[src/rtl/fetch_pkg.sv]
// rtl/fetch_pkg.sv - shared state encoding, opcodes and instruction-register field positions
package fetch_pkg;

    typedef enum logic [1:0] {
        ST_FETCH = 2'd0,
        ST_ISSUE = 2'd1,
        ST_HALT  = 2'd2
    } state_t;

    localparam logic [3:0] OP_NOP  = 4'b0000;
    localparam logic [3:0] OP_HALT = 4'b1111;

    localparam int IR_W      = 8;
    localparam int IR_OP_HI  = 7;
    localparam int IR_OP_LO  = 4;
    localparam int IR_RD_HI  = 3;
    localparam int IR_RD_LO  = 2;
    localparam int IR_RS2_HI = 1;
    localparam int IR_RS2_LO = 0;

endpackage

[src/rtl/pc_counter.sv]
// rtl/pc_counter.sv - program counter with reset value, parallel load and wrapping increment
module pc_counter #(
    parameter int              PC_W     = 8,
    parameter logic [PC_W-1:0] RESET_PC = '0
) (
    input  logic            clk,
    input  logic            rst,
    input  logic            i_load,
    input  logic [PC_W-1:0] i_load_val,
    input  logic            i_inc,
    output logic [PC_W-1:0] o_pc
);

    logic [PC_W-1:0] r_pc;

    // Load beats increment; the increment wraps naturally at the register width
    always_ff @(posedge clk) begin
        if (rst) begin
            r_pc <= RESET_PC;
        end else if (i_load) begin
            r_pc <= i_load_val;
        end else if (i_inc) begin
            r_pc <= r_pc + PC_W'(1);
        end
    end

    assign o_pc = r_pc;

endmodule

[src/rtl/fetch_unit.sv]
// rtl/fetch_unit.sv - FETCH/ISSUE/HALT instruction fetch FSM with IR; FETCH_JUMP_EN adds jmp_en/jmp_addr
module fetch_unit
    import fetch_pkg::*;
#(
    parameter int              PC_W     = 8,
    parameter logic [PC_W-1:0] RESET_PC = '0
) (
    input  logic            clk,
    input  logic            rst,
`ifdef FETCH_JUMP_EN
    input  logic            jmp_en,
    input  logic [PC_W-1:0] jmp_addr,
`endif
    output logic            imem_req,
    output logic [PC_W-1:0] imem_addr,
    input  logic [IR_W-1:0] imem_rdata,
    input  logic            imem_ack,
    input  logic            pc_en,
    output logic [3:0]      op,
    output logic [1:0]      rd,
    output logic [1:0]      rs2,
    output logic            instr_valid,
    output logic            halted
);

    state_t          r_state;
    state_t          w_state_nxt;
    logic [IR_W-1:0] r_ir;
    logic            w_ir_load;
    logic            w_pc_step;
    logic            w_pc_load;
    logic            w_pc_inc;
    logic [PC_W-1:0] w_pc_target;
    logic [PC_W-1:0] w_pc;

    // State register; reset also abandons any outstanding memory request
    always_ff @(posedge clk) begin
        if (rst) begin
            r_state <= ST_FETCH;
        end else begin
            r_state <= w_state_nxt;
        end
    end

    // Next state: ack only counts in FETCH, pc_en only counts in ISSUE, HALT is sticky
    always_comb begin
        w_state_nxt = r_state;
        w_ir_load   = 1'b0;
        w_pc_step   = 1'b0;
        case (r_state)
            ST_FETCH: begin
                if (imem_ack) begin
                    w_ir_load   = 1'b1;
                    w_state_nxt = (imem_rdata[IR_OP_HI:IR_OP_LO] == OP_HALT) ? ST_HALT : ST_ISSUE;
                end
            end
            ST_ISSUE: begin
                if (pc_en) begin
                    w_pc_step   = 1'b1;
                    w_state_nxt = ST_FETCH;
                end
            end
            ST_HALT: begin
                w_state_nxt = ST_HALT;
            end
            default: begin
                w_state_nxt = ST_FETCH;
            end
        endcase
    end

    // Instruction register captures the returned word on the accepting edge
    always_ff @(posedge clk) begin
        if (rst) begin
            r_ir <= '0;
        end else if (w_ir_load) begin
            r_ir <= imem_rdata;
        end
    end

`ifdef FETCH_JUMP_EN
    assign w_pc_load   = w_pc_step & jmp_en;
    assign w_pc_target = jmp_addr;
`else
    assign w_pc_load   = 1'b0;
    assign w_pc_target = RESET_PC;
`endif
    assign w_pc_inc = w_pc_step & ~w_pc_load;

    pc_counter #(
        .PC_W     (PC_W),
        .RESET_PC (RESET_PC)
    ) u_pc (
        .clk        (clk),
        .rst        (rst),
        .i_load     (w_pc_load),
        .i_load_val (w_pc_target),
        .i_inc      (w_pc_inc),
        .o_pc       (w_pc)
    );

    assign imem_req    = (r_state == ST_FETCH);
    assign imem_addr   = w_pc;
    assign instr_valid = (r_state == ST_ISSUE);
    assign halted      = (r_state == ST_HALT);
    assign op          = instr_valid ? r_ir[IR_OP_HI:IR_OP_LO] : OP_NOP;
    assign rd          = r_ir[IR_RD_HI:IR_RD_LO];
    assign rs2         = r_ir[IR_RS2_HI:IR_RS2_LO];

endmodule

[config.mk]
export PLATFORM = ihp-sg13g2
export DESIGN_NAME = fetch_unit
export DESIGN_NICKNAME = d
export VERILOG_FILES = /design/src/rtl/fetch_pkg.sv /design/src/rtl/pc_counter.sv /design/src/rtl/fetch_unit.sv
export SDC_FILE = /design/constraint.sdc
export NUM_CORES = 1
export LEC_CHECK = 0
export ABC_AREA = 1
export BUFFER_PORTS_ARGS = -buffer_cell sg13g2_buf_2
export CAP_MARGIN = 5
export CORE_AREA = 20 20 83 86
export CTS_CLUSTER_SIZE = 6
export DETAILED_ROUTE_END_ITERATION = 10
export DIE_AREA = 0 0 103 106
export PLACE_DENSITY_LB_ADDON = 0.12
export SETUP_SLACK_MARGIN = 0.02
export SLEW_MARGIN = 20
export SYNTH_ARGS = -nofsm -noshare
export SYNTH_HDL_FRONTEND = slang
export SYNTH_SLANG_ARGS = --single-unit
[constraint.sdc]
create_clock -name clk -period 1.15 [get_ports clk]
set_clock_uncertainty 0.05 [all_clocks]
set_input_delay 0.0575 -clock clk [delete_from_list [all_inputs] [get_ports clk]]
set_output_delay 0.0575 -clock clk [all_outputs]
set_load 0.01 [all_outputs]
# ---- Word level (Yosys, flattened, before mapping)
# Index checks and enable logic that the tools add are counted.
dict set report totals {
  out_inout_bits 19
  ff_bits 18
  inputBits 12
  wordCells 20
}
dict set report classes {
  n_addsub 1
  mux 9
  reduce_logical 2
  n_eq_ne 5
}
# op n
set ops {}
lappend ops {{$add A8 B1 Y8 const B} 1}
lappend ops {{$mux W2} 3}
lappend ops {{$pmux W2 S3} 1}
lappend ops {{$eq A4 B4 Y1 const B} 1}
lappend ops {{$mux W1} 4}
lappend ops {{$mux W4} 1}
lappend ops {{$eq A2 B1 Y1 const B} 1}
lappend ops {{$eq A2 B2 Y1 const B} 1}
lappend ops {{$logic_not A2 Y1} 1}
lappend ops {{$ne A2 B1 Y1 const B} 1}
lappend ops {{$ne A2 B2 Y1 const B} 1}
lappend ops {{$reduce_and A2 Y1} 1}

# ---- Depth between registers and ports, before layout
dict set report depth {
  ltp_word 4
  mapped_depth 9
  depth_no_buf 9
}

# ---- Cells and area by module
# From an unflattened synthesis, not the netlist that was laid out.
dict set report unflattened {
  cells_unflattened 125
  hier_area_um2 1785.1
}
# module n_inst seq_area_each_um2 cells_per_inst area_per_inst_um2
set by_module_without_submodules {}
lappend by_module_without_submodules {fetch_unit 1 489.9 66 938.0}
lappend by_module_without_submodules {pc_counter 1 391.9 59 847.1}

# ---- Worst setup path before layout
# Ideal clock, no wire load.
dict set report synth_timing {
  kind {flip-flop to flip-flop}
  from {register u_pc.r_pc[1] (netlist: u_pc.o_pc[1])}
  to {register u_pc.r_pc[6] (netlist: u_pc.o_pc[6])}
  path_buffers 0
  t_required_ns 0.982
  setup_slack_ns 0.282
  synth_period_minus_slack_ns 0.868
  arrival_time_ns 0.700
  setup_time_ns 0.118
  stages_incl_launch_ff 9
  path_cell_list {dfrbpq_1 > nand3_1 > nor2_2 > nand2_2 > inv_2 > nand2_2 > nor2b_2 > nor2_1 > nor2_2}
}
dict set report synth_via {
  elab_chain_cells 1
}
# element line_no
set synth_lines {}
lappend synth_lines {{from (decl)} pc_counter.sv:14} ;# logic [PC_W-1:0] r_pc;
lappend synth_lines {{from (signal assigned)} pc_counter.sv:21} ;# r_pc <= i_load_val;
lappend synth_lines {{from (signal assigned)} pc_counter.sv:23} ;# r_pc <= r_pc + PC_W'(1);
lappend synth_lines {{$add A8 B1 Y8} pc_counter.sv:23}
# No other way between the ends.
# A chain may end at the register's enable or synchronous reset.

# ---- Final worst setup path
dict set report layout_timing {
  from {register r_state[0]}
  to {register u_pc.r_pc[6] (netlist: u_pc.o_pc[6])}
}
dict set report layout_via {
  elab_chain_cells 2
}
# element line_no
set layout_lines {}
lappend layout_lines {{from (decl)} fetch_unit.sv:26} ;# state_t r_state;
lappend layout_lines {{from (signal assigned)} fetch_unit.sv:41} ;# r_state <= w_state_nxt;
lappend layout_lines {{$eq A2 B1 Y1} fetch_unit.sv:50} ;# case (r_state)
lappend layout_lines {{$mux W1} fetch_unit.sv:50}
# No other way between the ends.

==> impl_results.md <==
* First-pass GRT wire length at 4.557 mm
* Dpl hpwl at 2.349 mm
* Pins over their fanout limit at 0
* Worst Hold Endpoint: u_pc.o_pc[0]
* Final nets at 167
* Reg2reg end: u_pc.o_pc[6]
* I/O pins at 31
* Fmax achieved at 1020 MHz
* RSZ-0062 raised after global routing: false
* Slew at the pin with the worst max-slew slack at 0.1626 ns
* Sequential element share of the synthesized area at 0.5638
* Setup Crit Path Kind: flop to flop
* Vias at 717
* Worst IR Drop VDD at 0.002964 V
* Fin. max-slew vios at 0
* Vias in the first global route at 757
* Non-Filler Instances at 155
* Status: completed
* Metal3 Wirelength at 1.249 mm
* Max-Cap Viols at 0
* RePlAce Congestion at 0.4979
* TritonCTS Sinks at 18
* P&R area growth vs syn at 30.16%
* Syn Inst Count at 101
* Hold Path Depth at 3
* Req. time, crit path at 1.18 ns
* DRT antenna net count at 0
* Final wirelength at 2.912 mm
* Mapped cell area at 1564 sq um
* Placed cells at 145
* Final Cycle Share at 0.8528
* Hold WS at 0.01572 ns
* Avg Synthesized Cell Area at 15.49 sq um
* Critical Path Source Type: flop
* Most frequent cells in the layout: 35 x buf_2, 18 x dfrbpq_1, 18 x tiehi
* Final Hold Fails at 0
* Initial DRC count at 21
* DP Area at 1931 sq um
* Min-delay src: pc_en
* Worst flop-to-flop path startpoint: r_state[0]
* Clock buffer count from CTS at 5
* Pin count of the biggest net entering global routing at 9
* Finished Cell Area at 2036 sq um
* Number of iterations in the first detailed-routing pass at 4
* Top sig layer: Metal4
* Resize count post-CTS at 0
* Lkg Pwr at 116.0 nW
* FF-to-FF setup slack at 0.17 ns
* Std-Cell Rows at 16
* Power per cell area at 599.6 nW/um^2
* Buffers on Ports at 30
* Post-route minimum period at 0.9807 ns
* WL Metal4 at 59 um
* Ratio of cells with drive above 1 in the final layout at 0.2839
* CTS clk-pin slew, worst paths at 0.06 ns
* Worst relative slew slack at 0.9351
* DRC Markers at 0
* Tap cells at 0
* Gr usage total at 0.04161
* Metal2 Routed Length at 1.603 mm
* CP max FO at 5
* Initial Util at 0.4144
* Antenna diode count at 0
* GRT Residual Overflow at 0
* Longest Clk Path Bufs at 2
* Setup Total Neg Slack at 0 ns
* Worst R2R Path Depth at 8
* Crit end category: flop
* Worst skew pair latency at 0.20 ns
* CTS tree: built
* CP arrival at 1.01 ns
* CTS Root Cell: buf_2
* HP Class: input pin to flop
* Commonest non-fill, non-tap cell in the layout: buf_2
* Unique cell type count in the Yosys netlist at 20
* Die area at 10920 sq um
* Vias per inst at 4.626
* Number of H-tree levels at 2
* Die W at 103 um
* Core ar. at 3774 sq um
* Synth warn at 1
* Wire length per cell at 18.79 um
* Chip Height at 106 um
* CP Launch Point: r_state[0]
* Initial antenna violation count at 0
* Final Setup Violations at 0
* Flops & latches, synth at 18
sequential cells by signal, summed over array words and instances, names as in the netlist:
signal and flops:
u_pc.o_pc 8, r_state 2, r_ir 8
power by group:
group | total, mW | internal (mW) | switching (mW)
clock network | 0.237 | 0.0917 | 0.146
logic | 0.100 | 0.0429 | 0.0572
registers | 0.883 | 0.875 | 0.00824
area by class of cell:
type	instances	area (sq um)
clock buffer	5	45.36
clock inverter	2	10.89
fill	231	1738
sequential	18	881.8
inverter	17	99.79
multi-input combinational	59	524.4
timing repair buffer	36	342.9
tie	18	130.6
through the flow:
stage	power, mW	util	setup slack (ns)
CTS	1.229	0.5351	0.1719
global route	1.275	0.5394	0.07080
finish	1.221	0.5394	0.1693
floorplan	0.9512	-	0.2819
detailed placement	0.9923	0.5115	0.1962
global placement	0.9911	0.5115	0.2274
routing by layer:
| layer | track usage | vias up |
|---|---|---|
| Metal4 | 0 | 0 |
| Metal1 | - | 422 |
| Metal3 | 0.06517 | 6 |
| Metal2 | 0.1076 | 289 |
| Metal5 | 0 | - |
repair_timing:
action / in CTS / in global routing
hold endpoints to repair: 8 / 1
hold buffers: 2 / 1
setup buffers: 0 / 0
worst max path at each step:
stage	depth (start not counted)	endpoint	slack, ns
CTS	8	u_pc.o_pc[6]	0.17
finish	8	u_pc.o_pc[6]	0.17
global route	8	u_pc.o_pc[6]	0.07
floorplan	8	u_pc.o_pc[6]	0.28
global placement	9	u_pc.o_pc[6]	0.23
detailed placement	8	u_pc.o_pc[6]	0.20
critical path, stage by stage (launching register included):
cell and delay, ns:
dfrbpq_1 0.23, nand3_1 0.14, nor2_2 0.12, nand2_2 0.09, inv_2 0.05, nand2_2 0.05
nor2b_2 0.06, nor2_1 0.05, nor2_2 0.04
logic make-up (layout without fill, tap and decap cells):
group	after synthesis	after routing	share of synthesized area
AOI/OAI and AO/OA	20	20	0.1171
buffers and inverters	23	60	0.09629
DFF	18	18	0.5638
other	1	18	0.004640
and+or+nand+nor	39	39	0.2181
Yosys cell counts (all sizes together):
cell,count,area [sq um]
o21ai,9,81.65
nand2,8,68.95
nor2,15,116.1
a22oi,1,10.85
nand3,3,27.22
and2,1,9.072
nor2b,4,43.55
a21oi,10,90.72
buf,6,50.80
nor3,6,54.43
dfrbpq,18,881.8
inv,17,99.79
nand4,2,21.77
tiehi,1,7.258
(Power assumes the default switching activity.)
